`config.mk`:
```
export PLATFORM = asap7
export DESIGN_NAME = csel_serial_subtractor
export DESIGN_NICKNAME = d
export VERILOG_FILES = /design/src/rtl/csel_pkg.sv /design/src/rtl/csel_nibble.sv /design/src/rtl/csel_serial_subtractor.sv
export SDC_FILE = /design/constraint.sdc
export NUM_CORES = 1
export LEC_CHECK = 0
export ABC_AREA = 1
export BUFFER_PORTS_ARGS = -buffer_cell BUFx2_ASAP7_75t_R
export CORE_MARGIN = 1
export CORE_UTILIZATION = 60
export CORNER = WC
export DETAILED_ROUTE_END_ITERATION = 7
export GPL_TIMING_DRIVEN = 0
export HOLD_SLACK_MARGIN = 3.0
export PLACE_DENSITY_LB_ADDON = 0.12
export RECOVER_POWER = 100
export SYNTH_ARGS = -nofsm -noshare
export SYNTH_HDL_FRONTEND = slang
export SYNTH_SLANG_ARGS = --single-unit
```
`constraint.sdc`:
```
# times in ps, capacitances in fF
create_clock -name clk -period 1795 [get_ports clk]
set_clock_uncertainty 5 [all_clocks]
set_input_delay 359 -clock clk [delete_from_list [all_inputs] [get_ports clk]]
set_output_delay 359 -clock clk [all_outputs]
set_load 3 [all_outputs]
```
`src/rtl/csel_pkg.sv`:
```
// ----------------------------------------------------------------------------
// csel_pkg
// Shared definitions for the nibble-serial carry-select subtractor:
//   NIB_W          slice width processed per clock
//   cssub_state_t  control FSM states
//   cnt_w()        nibble-counter width for a given nibble count (minimum 1)
// ----------------------------------------------------------------------------
package csel_pkg;

    localparam int unsigned NIB_W = 4;

    typedef enum logic [1:0] {
        IDLE = 2'd0,
        BUSY = 2'd1,
        DONE = 2'd2
    } cssub_state_t;

    // Counter width for n nibbles; a single-nibble datapath still needs one bit.
    function automatic int unsigned cnt_w(input int unsigned n);
        return (n <= 1) ? 1 : $clog2(n);
    endfunction

endpackage

```
`src/rtl/csel_nibble.sv`:
```
// ----------------------------------------------------------------------------
// csel_nibble
// Combinational 4-bit carry-select slice: two ripple adders (carry-in 0 and 1)
// evaluated in parallel, with the result pair chosen by cin.
//   x, y  in  4  addends
//   cin   in  1  selects between the precomputed carry-in 0 / 1 results
//   s     out 4  sum
//   cout  out 1  carry out
// ----------------------------------------------------------------------------
module csel_nibble
    import csel_pkg::*;
(
    input  logic [NIB_W-1:0] x,
    input  logic [NIB_W-1:0] y,
    input  logic             cin,
    output logic [NIB_W-1:0] s,
    output logic             cout
);

    logic [NIB_W-1:0] s0, s1;
    logic [NIB_W:0]   c0, c1;

    always_comb begin
        s0    = '0;
        s1    = '0;
        c0    = '0;
        c1    = '0;
        c0[0] = 1'b0;
        c1[0] = 1'b1;
        for (int unsigned i = 0; i < NIB_W; i++) begin
            s0[i]   = x[i] ^ y[i] ^ c0[i];
            c0[i+1] = (x[i] & y[i]) | (c0[i] & (x[i] ^ y[i]));
            s1[i]   = x[i] ^ y[i] ^ c1[i];
            c1[i+1] = (x[i] & y[i]) | (c1[i] & (x[i] ^ y[i]));
        end
    end

    assign s    = cin ? s1 : s0;
    assign cout = cin ? c1[NIB_W] : c0[NIB_W];

endmodule

```
`src/rtl/csel_serial_subtractor.sv`:
```
// ----------------------------------------------------------------------------
// csel_serial_subtractor
// Nibble-serial subtractor: diff = a - b - bin (mod 2^WIDTH), one 4-bit
// carry-select slice per clock, behind a start/done handshake.
// Latency start->done is WIDTH/4 + 1 cycles.
//   WIDTH  param  operand width, multiple of 4, >= 4
//   clk    in  1      rising-edge clock
//   rst    in  1      synchronous active-high reset
//   start  in  1      request; operands sampled when accepted (IDLE or DONE)
//   a, b   in  WIDTH  minuend / subtrahend
//   bin    in  1      borrow in
//   busy   out 1      nibbles being processed
//   done   out 1      one-cycle pulse, results valid from here on
//   diff   out WIDTH  difference
//   bout   out 1      borrow out (unsigned underflow)
//   ovf    out 1      signed overflow, only when CSSUB_OVF_EN is defined
// Macro: CSSUB_OVF_EN enables the ovf port and its logic.
// ----------------------------------------------------------------------------
module csel_serial_subtractor
    import csel_pkg::*;
#(
    parameter int unsigned WIDTH = 16
) (
    input  logic             clk,
    input  logic             rst,
    input  logic             start,
    input  logic [WIDTH-1:0] a,
    input  logic [WIDTH-1:0] b,
    input  logic             bin,
    output logic             busy,
    output logic             done,
    output logic [WIDTH-1:0] diff,
    output logic             bout
`ifdef CSSUB_OVF_EN
    ,
    output logic             ovf
`endif
);

    localparam int unsigned N  = WIDTH / NIB_W;
    localparam int unsigned CW = cnt_w(N);

    cssub_state_t     state_q, state_d;
    logic             accept;
    logic             last;

    logic [WIDTH-1:0] a_q, b_q;
    logic             carry_q;
    logic [CW-1:0]    cnt_q;

    int unsigned      base;
    logic [NIB_W-1:0] x_n, y_n, s_n;
    logic             cout_n;

    // Subtraction as a + ~b + ~bin: the borrow chain is the inverted carry chain.
    assign base = 32'(cnt_q) * NIB_W;
    assign x_n  = a_q[base +: NIB_W];
    assign y_n  = ~b_q[base +: NIB_W];
    assign last = (cnt_q == CW'(N - 1));

    csel_nibble u_nib (
        .x    (x_n),
        .y    (y_n),
        .cin  (carry_q),
        .s    (s_n),
        .cout (cout_n)
    );

    always_ff @(posedge clk) begin
        if (rst) state_q <= IDLE;
        else     state_q <= state_d;
    end

    always_comb begin
        state_d = state_q;
        accept  = 1'b0;
        case (state_q)
            IDLE: begin
                if (start) begin
                    accept  = 1'b1;
                    state_d = BUSY;
                end
            end
            BUSY: begin
                if (last) state_d = DONE;
            end
            DONE: begin
                if (start) begin
                    accept  = 1'b1;
                    state_d = BUSY;
                end else begin
                    state_d = IDLE;
                end
            end
            default: state_d = IDLE;
        endcase
    end

    assign busy = (state_q == BUSY);
    assign done = (state_q == DONE);

    // Results for the final nibble are registered on the BUSY->DONE edge so
    // they are already valid in the DONE cycle.
    always_ff @(posedge clk) begin
        if (rst) begin
            a_q     <= '0;
            b_q     <= '0;
            carry_q <= 1'b0;
            cnt_q   <= '0;
            diff    <= '0;
            bout    <= 1'b0;
`ifdef CSSUB_OVF_EN
            ovf     <= 1'b0;
`endif
        end else if (accept) begin
            a_q     <= a;
            b_q     <= b;
            carry_q <= ~bin;
            cnt_q   <= '0;
        end else if (state_q == BUSY) begin
            diff[base +: NIB_W] <= s_n;
            carry_q             <= cout_n;
            if (last) begin
                bout <= ~cout_n;
`ifdef CSSUB_OVF_EN
                ovf  <= (a_q[WIDTH-1] != b_q[WIDTH-1]) && (s_n[NIB_W-1] != a_q[WIDTH-1]);
`endif
            end else begin
                cnt_q <= cnt_q + 1'b1;
            end
        end
    end

endmodule

```
== After elaboration in Yosys (flattened, before gate mapping) ==
Cells that the tools add are included.

* Input bits: 36
* Register bits after elaboration: 54

* Multiplexer cells: 11
* Reduce and logical (&&, ||, !) cells: 8
* $add $sub $neg: 2
* Bitwise gates (word level): 33
* Eq/ne operators: 5
* Shift-type cells: 4

{| class="wikitable"
|+ Operators with widths
! cell !! number
|-
| negation 4 -> 34 bit || 1
|-
| variable shift 4 x 34 -> 16 bit, first input constant || 1
|-
| indexed part select 4 x 34 -> 16 bit || 1
|-
| indexed part select 16 x 5 -> 4 bit || 2
|-
| bitwise mux 16 bit || 1
|-
| bitwise AND 1 bit || 10
|-
| bitwise XOR 1 bit || 10
|-
| bitwise OR 1 bit || 7
|-
| two-way mux 1 bit || 6
|-
| one-hot mux 2 bit (3 select lines) || 1
|-
| AND reduction 2 bit || 3
|-
| NOT 1 bit || 5
|-
| == test 2 bit, second input constant || 2
|-
| two-way mux 2 bit || 2
|-
| two-way mux 4 bit || 1
|-
| NOT 4 bit || 1
|-
| OR reduction 2 bit || 2
|-
| AND reduction 3 bit || 1
|-
| adder 2 x 1 -> 2 bit, second input constant || 1
|-
| == test 2 x 1 -> 1 bit, second input constant || 1
|-
| logical NOT 2 bit || 1
|-
| != test 2 x 1 -> 1 bit, second input constant || 1
|-
| != test 2 bit, second input constant || 1
|-
| nonzero test 2 bit || 1
|}

== Logic depth before layout (Yosys ltp) ==
Gate-level depths: netlist of run 1.

* Depth in word-level cells: 13
* Gate-level depth with buffers: 15
* Mapped depth without buffers: 13

== By module ==
From an unflattened synthesis of run 1, not the netlist that was laid out.

* Cells, all modules: 296
* Area total of the unflattened synthesis: 41.772 um^2

{| class="wikitable"
|+ Modules (own cells, without submodules)
! module !! cells each !! area an instance (um^2) !! instances !! seq. area each (um^2)
|-
| csel_serial_subtractor || 279 || 39.993 || 1 || 15.746
|-
| csel_nibble || 17 || 1.779 || 1 || 0.000
|}

== Least setup slack after synthesis of run 1 ==
OpenSTA, ideal clock, no wires.

* Path kind: register to register
* Start point: register cnt_q[0]
* End point: register diff[11]
* Arrival: 556.2 ps
* Period minus slack after synthesis: 590.3 ps
* Buffers on the path: 0
* Cell stages (with the launch flop): 11
* Slack: 1204.7 ps
* Required time: 1760.9 ps
* Path through: DFFHQNx1 -> NOR2x1 -> INVx1 -> OAI22x1 -> AO221x2 -> FAx1 -> INVx1 -> FAx1 -> INVx1 -> FAx1 -> OA21x2

* Word-level cells in the longest chain between the ends: 12
* Elaborated cells on any way between the ends: 31
* Classes of those cells: add/sub (1); shift (4); mux (2); bitwise (24)

{| class="wikitable"
|+ RTL lines
! element !! line !! text
|-
| from (decl) || csel_serial_subtractor.sv:49 || <nowiki>logic [CW-1:0] cnt_q;</nowiki>
|-
| from (signal assigned) || csel_serial_subtractor.sv:129 || <nowiki>cnt_q <= cnt_q + 1'b1;</nowiki>
|-
| indexed part select 16 x 5 -> 4 bit || csel_serial_subtractor.sv:58 || <nowiki>assign y_n = ~b_q[base +: NIB_W];</nowiki>
|-
| NOT 4 bit || csel_serial_subtractor.sv:58 ||
|-
| bitwise AND 1 bit or bitwise XOR 1 bit (tied branches) || n/a ||
|-
| bitwise OR 1 bit || csel_nibble.sv:34 || <nowiki>c1[i+1] = (x[i] & y[i]) | (c1[i] & (x[i] ^ y[i]));</nowiki>
|-
| bitwise AND 1 bit || csel_nibble.sv:34 ||
|-
| bitwise OR 1 bit || csel_nibble.sv:34 ||
|-
| bitwise AND 1 bit || csel_nibble.sv:34 ||
|-
| bitwise OR 1 bit || csel_nibble.sv:34 ||
|-
| bitwise XOR 1 bit || csel_nibble.sv:33 || <nowiki>s1[i] = x[i] ^ y[i] ^ c1[i];</nowiki>
|-
| two-way mux 4 bit || csel_nibble.sv:38 || <nowiki>assign s = cin ? s1 : s0;</nowiki>
|-
| indexed part select 4 x 34 -> 16 bit || csel_serial_subtractor.sv:121 || <nowiki>diff[base +: NIB_W] <= s_n;</nowiki>
|-
| bitwise mux 16 bit * || csel_serial_subtractor.sv:121 ||
|-
| to (signal, indexed assignment) || csel_serial_subtractor.sv:121 ||
|-
| to (decl) || csel_serial_subtractor.sv:32 || <nowiki>output logic [WIDTH-1:0] diff,</nowiki>
|}

Every way passes the cells marked *; elsewhere a longest branch is shown, timed or not.
A chain may end at the register's enable or synchronous reset.

== Worst setup path in the final report of run 1 ==
* Start point: register cnt_q[0]
* End point: register diff[7]

The elaborated chain is that of the path after synthesis.

==> results of run 1 <==
logic make-up (layout without fill, tap and decap cells):
family | Yosys count | in the layout
buf+inv | 88 | 150
simple gates | 52 | 52
flops | 54 | 54
compound gates | 113 | 113
fa+ha+maj | 3 | 3
placed cells by master, fill, tap and decap left out:
master	netlist	layout
BUFx2_ASAP7_75t_R	27	90
OA21x2_ASAP7_75t_R	68	68
INVx1_ASAP7_75t_R	55	55
DFFHQNx1_ASAP7_75t_R	54	54
NAND2x1_ASAP7_75t_R	22	23
OA211x2_ASAP7_75t_R	17	17
NOR2x1_ASAP7_75t_R	13	14
AOI21x1_ASAP7_75t_R	8	8
AND2x2_ASAP7_75t_R	7	7
OAI21x1_ASAP7_75t_R	5	5
AO21x1_ASAP7_75t_R	5	5
AOI22x1_ASAP7_75t_R	3	3
OR3x1_ASAP7_75t_R	3	3
FAx1_ASAP7_75t_R	3	3
AO22x1_ASAP7_75t_R	2	2
AO221x1_ASAP7_75t_R	2	2
NOR2x2_ASAP7_75t_R	3	2
BUFx12f_ASAP7_75t_R	2	1
INVx2_ASAP7_75t_R	1	1
INVx4_ASAP7_75t_R	1	1
OAI22x1_ASAP7_75t_R	1	1
AO221x2_ASAP7_75t_R	1	1
AND2x4_ASAP7_75t_R	1	1
NAND3x1_ASAP7_75t_R	1	1
AND3x1_ASAP7_75t_R	1	1
AO32x1_ASAP7_75t_R	1	1
BUFx24_ASAP7_75t_R	0	1
INVx3_ASAP7_75t_R	0	1
cells in the mapped netlist (all sizes together):
cell type  number
AND2            8
AND3            1
AO21            5
AO22            2
AO221           3
AO32            1
AOI21           8
AOI22           3
BUF            31
DFFHQN         54
FA              3
INV            57
NAND2          23
NAND3           1
NOR2           16
OA21           68
OA211          17
OAI21           5
OAI22           1
OR3             3
path summary, 6_finish.rpt:
path | slack [ps] | endpoint | depth (start not counted)
setup / recovery | 1080 | diff[7]$_SDFFE_PP0P_ | 11
hold reg to reg | 91 | diff[12]$_SDFFE_PP0P_ | 2
hold / removal | 91 | diff[12]$_SDFFE_PP0P_ | 2
setup reg to reg | 1080 | diff[7]$_SDFFE_PP0P_ | 11
where the power goes:
group	internal (uW)	total (uW)	switching, uW
logic	6.83	14.5	7.31
clock network	7.26	15.9	8.62
registers	30.3	31.4	0.978
through the flow:
| step | instances | instance area [sq um] | utilization [%] |
|---|---|---|---|
| 2_1_floorplan | 310 | 38.8 | - |
| 3_3_place_gp | 422 | 44.4 | 71.0 |
| 3_5_place_dp | 422 | 44.4 | 71.0 |
| 4_1_cts | 430 | 45.4 | 72.5 |
| 5_1_grt | 430 | 45.0 | 71.9 |
| 6_report | 430 | 45.0 | 71.9 |
routing by layer:
metal  vias up  global-route usage, %  wire (microns)
M2        1432                   19.0             268
M7           -                      0               0
M4          26                   3.27              67
M1        1106                      -               -
M3         138                   18.7             341
M6           0                      0               0
M5           0                   3.15              27
state kept, by name (all words and copies together), names as in the netlist:
name and flops:
carry_q 1, cnt_q 2, state_q 2, diff 16
bout 1, b_q 16, a_q 16
worst max-delay path: stages (launching register included):
cell                  delay (ps)
DFFHQNx1_ASAP7_75t_R         108
BUFx2_ASAP7_75t_R             76
NOR2x1_ASAP7_75t_R            52
INVx1_ASAP7_75t_R             42
OAI22x1_ASAP7_75t_R           24
AO221x2_ASAP7_75t_R           61
FAx1_ASAP7_75t_R              36
INVx1_ASAP7_75t_R             28
FAx1_ASAP7_75t_R              35
INVx1_ASAP7_75t_R             28
FAx1_ASAP7_75t_R             133
OA21x2_ASAP7_75t_R            65
layout make-up:
| cell class | instances | area [sq um] | share of cell area, % |
|---|---|---|---|
| buffer | 31 | 2.45 | 5.44 |
| timing repair buffer | 54 | 3.94 | 8.74 |
| clock buffer | 7 | 0.875 | 1.94 |
| clock inverter | 1 | 0.0729 | 0.162 |
| tap | 58 | 1.69 | 3.76 |
| sequential | 54 | 15.7 | 35.0 |
| multi-input combinational | 168 | 17.7 | 39.3 |
| inverter | 57 | 2.55 | 5.67 |
==> flow_summary.json, run 1 <==
{
  "startpoint": "cnt_q[0]$_SDFFE_PP0P_",
  "yosysSeqAreaShare_pct": 40.6,
  "total_leakage_power_uw": 0.571,
  "combinational_family_with_the_most_area_after_synthesis": "compound AO/OA/AOI/OAI gates",
  "post_synth_fa_ha_maj_area_fraction_pct": 1.58,
  "synth.area.top_cells": "DFFHQNx1_ASAP7_75t_R, OA21x2_ASAP7_75t_R, INVx1_ASAP7_75t_R",
  "pwr_per_cell_area_nw_per_um2": 1370,
  "tritoncts": "done",
  "cell_type_contributing_the_most_total_cell_area_after_synthesis": "DFFHQNx1_ASAP7_75t_R",
  "fillerInstances": 349,
  "cts_setup_buffers": 0,
  "crit_reg_reg_startpoint": "cnt_q[0]$_SDFFE_PP0P_",
  "cts-root-to-sink-buffers": 2,
  "hold_viol": 0,
  "drt_pass1_iterations": 3,
  "vias_per_cell": 6.28,
  "first_global_vias": 2625,
  "ctsHoldBuffers": 0,
  "total_die_area_sq_um": 101,
  "clk-insertion-delay-late_ps": 90,
  "critPathKind": "reg2reg",
  "fmax_mhz": 1400,
  "fin_nets": 410,
  "path_max_fanout": 10,
  "yosys_reg_bits": 54,
  "synth_cell_type_count": 29,
  "yosys.area_share.simple_pct": 12.7,
  "vdd_ir_drop_max_v": 0.000461,
  "post-dp-hpwl_microns": 556,
  "track_usage_pct": 9.08,
  "placement.io_buffers": 54,
  "yosysWarningCount": 1,
  "report.power.total_uw": 61.9,
  "final_max_slew_viol_count": 0,
  "htree_levels": 2,
  "syn-cell-area_sq_um": 38.8,
  "floorplan.die.width_microns": 10.0,
  "hold_path.startpoint": "diff[12]$_SDFFE_PP0P_",
  "critPathRequiredTime_ps": 1855,
  "wl_per_cell_microns": 1.64,
  "flow.area_growth_from_synthesis_pct": 16.0,
  "detailroute.via_count": 2702,
  "timing.critical_path.arrival_ps": 775,
  "core_area_sq_um": 62.6,
  "path_clk_slew_ps": 78,
  "ioPinCount": 55,
  "synth.top_cell.area_share_pct": 40.6,
  "start_util_pct": 62.0,
  "run_status": "finished, final reports clean",
  "initialDrtViolationCount": 42,
  "synth-xor-area-share_pct": 0,
  "grt_pass1_wl_microns": 1150,
  "num_antenna_cells": 0,
  "global_route.overflow_total": 0,
  "cts_inserted_buffers": 5,
  "post_synthesis_mean_instance_area_sq_um": 0.125,
  "antenna_violating_nets_post_route": 0,
  "ctsRootBufferMaster": "BUFx2_ASAP7_75t_R",
  "place_ws_ps": 1130,
  "synth.net_count": 349,
  "synth-compound-area-share_pct": 31.7,
  "fin_crit_sh_pct": 39.8,
  "maxCapViolCount": 0,
  "report.final.setup_viol": 0,
  "postCtsResizedCells": 0,
  "grt_start_max_net_pins": 17,
  "grt_setup_unrepaired": "false",
  "die-height_microns": 10.0,
  "timing.slew.headroom_pct": 46.1,
  "final.setup.tns_ps": 0,
  "totalWireLength_microns": 704,
  "drc": 0,
  "smallest_setup_slack_after_layout_ps": 1080,
  "worst_slew_pin_slew_ps": 172,
  "post_synth_inst_count": 310,
  "clkSinkCount": 54,
  "layout_min_cycle_time_ps": 715,
  "place_congestion": 0.546,
  "nature_of_the_critical_path_startpoint": "register",
  "worst_setup_path_end_kind": "register",
  "fin_hold_ws_ps": 90.7,
  "worst_hold_path_type": "reg2reg",
  "rows": 29,
  "final_layout_size_suffix_gt1_share_pct": 51.3
}
Power figures use the tool's default switching activity.
==> inputs of run 2 (changes only) <==
--- a/config.mk
+++ b/config.mk
@@ -8,7 +8,7 @@
 export ABC_AREA = 1
 export BUFFER_PORTS_ARGS = -buffer_cell BUFx2_ASAP7_75t_R
 export CORE_MARGIN = 1
-export CORE_UTILIZATION = 60
+export CORE_UTILIZATION = 51
 export CORNER = WC
 export DETAILED_ROUTE_END_ITERATION = 7
 export GPL_TIMING_DRIVEN = 0
==> constraint.sdc (replaced) <==
# times in ps, capacitances in fF
create_clock -name clk -period 600 [get_ports clk]
set_clock_uncertainty 5 [all_clocks]
set_input_delay 120 -clock clk [delete_from_list [all_inputs] [get_ports clk]]
set_output_delay 120 -clock clk [all_outputs]
set_load 3 [all_outputs]
==> flow_summary.json, run 2 (synthesized netlist as in run 1, its figures left out) <==
{
  "run_status": "finished with violations",
  "violations": "negative setup slack",
  "final_layout_size_suffix_gt1_share_pct": 55.9,
  "final_cell_area_sq_um": 47.0,
  "pwr_per_cell_area_nw_per_um2": 3950,
  "fin_nets": 421,
  "num_antenna_cells": 0,
  "place_ws_ps": -72.6,
  "cts-root-to-sink-buffers": 2,
  "grt_setup_unrepaired": "true",
  "core_area_sq_um": 75.1,
  "layout_common_cells": "BUFx2_ASAP7_75t_R, OA21x2_ASAP7_75t_R, DFFHQNx1_ASAP7_75t_R",
  "final_max_slew_viol_count": 0,
  "post-route-util_pct": 62.6,
  "floorplan.die.width_microns": 10.7,
  "track_usage_pct": 8.30,
  "vias_per_cell": 6.07,
  "critical_path.slowest_cell": "DFFHQNx1_ASAP7_75t_R",
  "path_max_fanout": 5,
  "ctsRootBufferMaster": "BUFx2_ASAP7_75t_R",
  "report.final.setup_viol": 5,
  "fmax_mhz": 1640,
  "htree_levels": 2,
  "hold_viol": 0,
  "drt_pass1_iterations": 2,
  "ctsHoldBuffers": 0,
  "reg2reg_setup_slack_ps": -8,
  "cts_inserted_buffers": 5,
  "critPathBufInv": 5,
  "grt_pass1_wl_microns": 1200,
  "rows": 32,
  "global_route.overflow_total": 0,
  "nature_of_the_critical_path_startpoint": "register",
  "timing.slew.headroom_pct": 53.7,
  "clkSinkCount": 54,
  "clk-insertion-delay-late_ps": 88,
  "grt_start_max_net_pins": 17,
  "crit_reg_reg_startpoint": "cnt_q[0]$_SDFFE_PP0P_",
  "rr_endpoint": "diff[3]$_SDFFE_PP0P_",
  "placedInstanceArea_sq_um": 44.6,
  "total_leakage_power_uw": 0.615,
  "total_die_area_sq_um": 115,
  "maxCapViolCount": 0,
  "placement.io_buffers": 54,
  "detailroute.via_count": 2713,
  "start_util_pct": 51.7,
  "place_congestion": 0.527,
  "antenna_violating_nets_post_route": 0,
  "largest_registers_in_the_final_layout": "a_q (16), b_q (16), diff (16)",
  "timing.critical_path.arrival_ps": 697,
  "worst_hold_path_type": "in2reg",
  "cp_num_cells": 14,
  "wl_per_cell_microns": 1.64,
  "worstPathCellList": "BUFx12 -> BUFx12f -> NOR2x2 -> OAI21x1 -> NAND2x1 -> NOR2x1 -> OA21x2 -> FAx1 -> INVx1 -> FAx1 -> INVx1 -> FAx1 -> BUFx3 -> OA21x2",
  "critPathKind": "reg2reg",
  "report.power.total_uw": 186,
  "critical-path-max-stage-delay_ps": 102,
  "crit_family": "buffers and inverters",
  "final_common_cell": "BUFx2_ASAP7_75t_R",
  "multi_input_gate_area_in_the_final_layout_sq_um": 18.2,
  "ioPinCount": 55,
  "post-dp-hpwl_microns": 561,
  "critPathRequiredTime_ps": 688,
  "vdd_ir_drop_max_v": 0.00148,
  "totalWireLength_microns": 733,
  "smallest_setup_slack_after_layout_ps": -8.39,
  "regArea_sq_um": 15.7,
  "first_global_vias": 2753,
  "layout_min_cycle_time_ps": 608,
  "hold_path.startpoint": "bin",
  "tritoncts": "done",
  "die-height_microns": 10.7,
  "flow.area_growth_from_synthesis_pct": 21.2,
  "fin_hold_ws_ps": 57.7,
  "min_path_cells": 3,
  "worst_setup_path_end_kind": "register",
  "hold_ep": "carry_q$_SDFFE_PP0P_",
  "fillerInstances": 437,
  "worst_slew_pin_slew_ps": 148,
  "path_clk_slew_ps": 76,
  "critical-path-top-cell-by-count": "FAx1_ASAP7_75t_R",
  "fin_crit_sh_pct": 101,
  "initialDrtViolationCount": 30,
  "r2r.worst_path.cells": 14,
  "drc": 0
}
## run 2: cell types whose count changed in the layout (fill, tap and decap cells not counted), sizes merged
cell / previous run / this run
BUF: 92 / 103
## run 2: worst reg2reg max path, delay by kind of cell (launching register included)
family,cells,stage delay (ps)
buffers and inverters,5,181
adder cells (fa/ha/maj),3,155
flip-flops,1,102
AO/OA/AOI/OAI,3,97
AND/OR/NAND/NOR,3,76
## run 2: final cells by class
cell class	instances	share of cell area (%)
Buffer	30	5.46
Clock buffer	7	1.64
Clock inverter	1	0.155
Inverter	57	5.58
Multi-Input combinational cell	168	38.6
Sequential cell	54	33.5
Tap cell	64	3.97
Timing Repair Buffer	66	11.1
## run 2: how the worst max path moves through the flow
stage | startpoint | to | slack [ps]
after floorplan | cnt_q[0]$_SDFFE_PP0P_ | diff[11]$_SDFFE_PP0P_ | 10
after global placement | cnt_q[0]$_SDFFE_PP0P_ | diff[3]$_SDFFE_PP0P_ | -65
after detailed placement | cnt_q[0]$_SDFFE_PP0P_ | diff[3]$_SDFFE_PP0P_ | -73
after CTS | cnt_q[0]$_SDFFE_PP0P_ | diff[3]$_SDFFE_PP0P_ | -14
after global routing | cnt_q[0]$_SDFFE_PP0P_ | diff[3]$_SDFFE_PP0P_ | -27
final | cnt_q[0]$_SDFFE_PP0P_ | diff[3]$_SDFFE_PP0P_ | -8
## run 2: timing repair
action | 4_1_cts | 5_1_grt
endpoints found under the hold margin | 0 | 0
endpoints found under the setup margin | 10 | 6
gates cloned | 0 | 0
setup buffers | 11 | 1
pin swaps | 10 | 6
gates resized for setup | 18 | 0
## run 2: per-stage QoR
step / instances / setup TNS (ps)
2_1_floorplan: 310 / 0
3_3_place_gp: 428 / -302
3_5_place_dp: 428 / -382
4_1_cts: 446 / -65.2
5_1_grt: 447 / -138
6_report: 447 / -31.8
## run 2: routing by layer
| layer | global-route usage (%) | routed length (microns) |
|---|---|---|
| M6 | 0 | 0 |
| M3 | 17.6 | 356 |
| M5 | 2.29 | 23 |
| M4 | 2.96 | 64 |
| M2 | 17.5 | 288 |
| M7 | 0 | 0 |
## run 2: power by group
group / leakage [uW] / switching [uW] / internal, uW
Sequential: 0.147 / 3.01 / 90.7
Clock: 0.0143 / 26.2 / 18.4
Combinational: 0.453 / 23.2 / 23.8
Total: 0.615 / 52.3 / 133
==> inputs of run 3 (changes only) <==
--- a/config.mk
+++ b/config.mk
@@ -5,7 +5,6 @@
 export SDC_FILE = /design/constraint.sdc
 export NUM_CORES = 1
 export LEC_CHECK = 0
-export ABC_AREA = 1
 export BUFFER_PORTS_ARGS = -buffer_cell BUFx2_ASAP7_75t_R
 export CORE_MARGIN = 1
 export CORE_UTILIZATION = 51
==> flow_summary.json, run 3 <==
{
  "run_status": "finished with violations",
  "violations": "negative setup slack",
  "wl_per_cell_microns": 1.61,
  "global_route.overflow_total": 0,
  "netlist_top_cells_count": "BUFx2_ASAP7_75t_R, OA211x2_ASAP7_75t_R, DFFHQNx1_ASAP7_75t_R, NAND2x1_ASAP7_75t_R, INVx1_ASAP7_75t_R",
  "place_congestion": 0.521,
  "post_synth_inst_count": 325,
  "start_util_pct": 52.6,
  "htree_levels": 2,
  "critPathRequiredTime_ps": 661,
  "place_ws_ps": -78.6,
  "hold_path.startpoint": "bin",
  "cts_inserted_buffers": 5,
  "ys.flop_type": "DFFHQNx1_ASAP7_75t_R",
  "worst_slew_pin_slew_ps": 140,
  "path_max_fanout": 5,
  "ioPinCount": 55,
  "wl_m2_microns": 296,
  "floorplan.die.width_microns": 10.9,
  "critPathKind": "reg2reg",
  "totalWireLength_microns": 731,
  "total_die_area_sq_um": 119,
  "placement.io_buffers": 54,
  "synth.top_cell.area_share_pct": 39.1,
  "core_area_sq_um": 76.5,
  "fillerInstances": 462,
  "critical-path-max-stage-delay_ps": 105,
  "die-height_microns": 10.9,
  "startpoint": "cnt_q[1]$_SDFFE_PP0P_",
  "syn-cell-area_sq_um": 40.3,
  "grt_setup_unrepaired": "true",
  "worst_setup_path_end_kind": "register",
  "critPathBufInv": 4,
  "hold_viol": 0,
  "synth_cell_type_count": 27,
  "regArea_sq_um": 15.7,
  "path_clk_slew_ps": 72,
  "multi_input_gate_area_in_the_final_layout_sq_um": 17.2,
  "timing.slew.headroom_pct": 56.1,
  "yosysMostFrequentCell": "BUFx2_ASAP7_75t_R",
  "tritoncts": "done",
  "track_usage_pct": 7.70,
  "pwr_per_cell_area_nw_per_um2": 3900,
  "num_antenna_cells": 0,
  "drt_pass1_iterations": 3,
  "yosysSeqAreaShare_pct": 39.1,
  "fmax_mhz": 1620,
  "ctsRootBufferMaster": "BUFx2_ASAP7_75t_R",
  "clkSinkCount": 54,
  "vdd_ir_drop_max_v": 0.00116,
  "first_global_vias": 2627,
  "fin_hold_ws_ps": 36.6,
  "post-dp-hpwl_microns": 548,
  "antenna_violating_nets_post_route": 0,
  "cts-root-to-sink-buffers": 2,
  "flow.area_growth_from_synthesis_pct": 17.7,
  "maxCapViolCount": 0,
  "nature_of_the_critical_path_startpoint": "register",
  "clk-insertion-delay-late_ps": 86,
  "fin_nets": 429,
  "crit_reg_reg_startpoint": "cnt_q[1]$_SDFFE_PP0P_",
  "grt_pass1_wl_microns": 1180,
  "grt_start_max_net_pins": 16,
  "initialDrtViolationCount": 67,
  "total_leakage_power_uw": 0.643,
  "report.final.setup_viol": 5,
  "drc": 0,
  "vias_per_cell": 6.00,
  "yosys_reg_bits": 54,
  "detailroute.via_count": 2728,
  "m4RoutedLength_microns": 51,
  "worstPathCellList": "BUFx12 -> AND2x4 -> AO21x1 -> NOR2x1 -> AO21x1 -> MAJx2 -> FAx1 -> INVx1 -> FAx1 -> INVx1 -> FAx1 -> INVx1 -> OA211x2 -> AOI211x1",
  "m3_length_microns": 350,
  "layout_min_cycle_time_ps": 617,
  "rows": 32,
  "synth-async-reset-ratio_pct": 0,
  "post_synthesis_mean_instance_area_sq_um": 0.124,
  "smallest_setup_slack_after_layout_ps": -16.6,
  "layout_common_cells": "BUFx2_ASAP7_75t_R, OA211x2_ASAP7_75t_R, DFFHQNx1_ASAP7_75t_R",
  "report.power.total_uw": 185,
  "final_max_slew_viol_count": 0,
  "synth.area.top_cells": "DFFHQNx1_ASAP7_75t_R, OA211x2_ASAP7_75t_R, NAND2x1_ASAP7_75t_R",
  "post-route-util_pct": 62.0,
  "fin_crit_sh_pct": 103,
  "critical_path.slowest_cell": "DFFHQNx1_ASAP7_75t_R",
  "final_common_cell": "BUFx2_ASAP7_75t_R",
  "yosysWarningCount": 1,
  "timing.critical_path.arrival_ps": 677,
  "crit_family": "adder cells",
  "largest_registers_in_the_final_layout": "a_q (16), b_q (16), diff (16)",
  "final_layout_size_suffix_gt1_share_pct": 56.8,
  "synth.net_count": 364,
  "worst_hold_path_type": "in2reg",
  "cell_type_contributing_the_most_total_cell_area_after_synthesis": "DFFHQNx1_ASAP7_75t_R"
}
run 3: cell count changes in the layout (fill, tap and decap cells not counted), sizes merged, moves of 11 or more:
cell   change
OR2       +11
OA21      -62
OA211     +40
NOR2      -13
BUF       +32
NAND2     +28
INV       -21
run 3: worst paths after layout:
check | to | slack (ps) | cells past startpoint
setup / recovery | carry_q$_SDFFE_PP0P_ | -17 | 14
hold / removal | carry_q$_SDFFE_PP0P_ | 37 | 2
setup reg to reg | carry_q$_SDFFE_PP0P_ | -17 | 14
hold reg to reg | diff[7]$_SDFFE_PP0P_ | 118 | 2
run 3: power by group:
group	total, uW	switching [uW]	leakage, uW	internal (uW)
clock network	41.1	25.3	0.0118	15.9
registers	94.8	3.90	0.147	90.7
logic	49.1	21.5	0.484	27.1
total	185	50.7	0.643	134
run 3: cell type report:
class                      count  share of cell area (%)
timing repair buffer          62                    9.72
sequential                    54                    33.2
tap                           64                    3.94
inverter                      37                    3.60
buffer                        65                    11.6
clock buffer                   8                    1.60
multi-input combinational    165                    36.3
run 3: kinds of logic after synthesis:
logic type,synth area share [%]
flip-flops,39.1
buffers and inverters,18.2
AND/OR/NAND/NOR,16.9
XOR/XNOR,1.66
adder cells (fa/ha/maj),1.85
AO/OA/AOI/OAI,22.3
run 3: timing repair:
item,in CTS,in global routing
endpoints found under the setup margin,9,5
resized for setup,2,3
gates cloned,1,0
pin swaps,4,8
setup buffers,6,1
hold buffers,0,0
run 3: routing by layer:
metal,vias to the layer above,share of wire (%),track usage [%]
M3,137,48,15.4
M5,0,4.5,2.81
M7,-,0,0
M1,1135,-,-
M4,36,7.0,2.24
M6,0,0,0
M2,1420,40,17.0
run 3: stage by stage:
stage               cells  TNS (ps)  instance area (sq um)
finish                455     -79.5                   47.4
global route          455      -164                   47.4
global placement      443      -447                   46.3
CTS                   458     -57.1                   47.7
floorplan             325     -5.10                   40.5
detailed placement    443      -492                   46.3
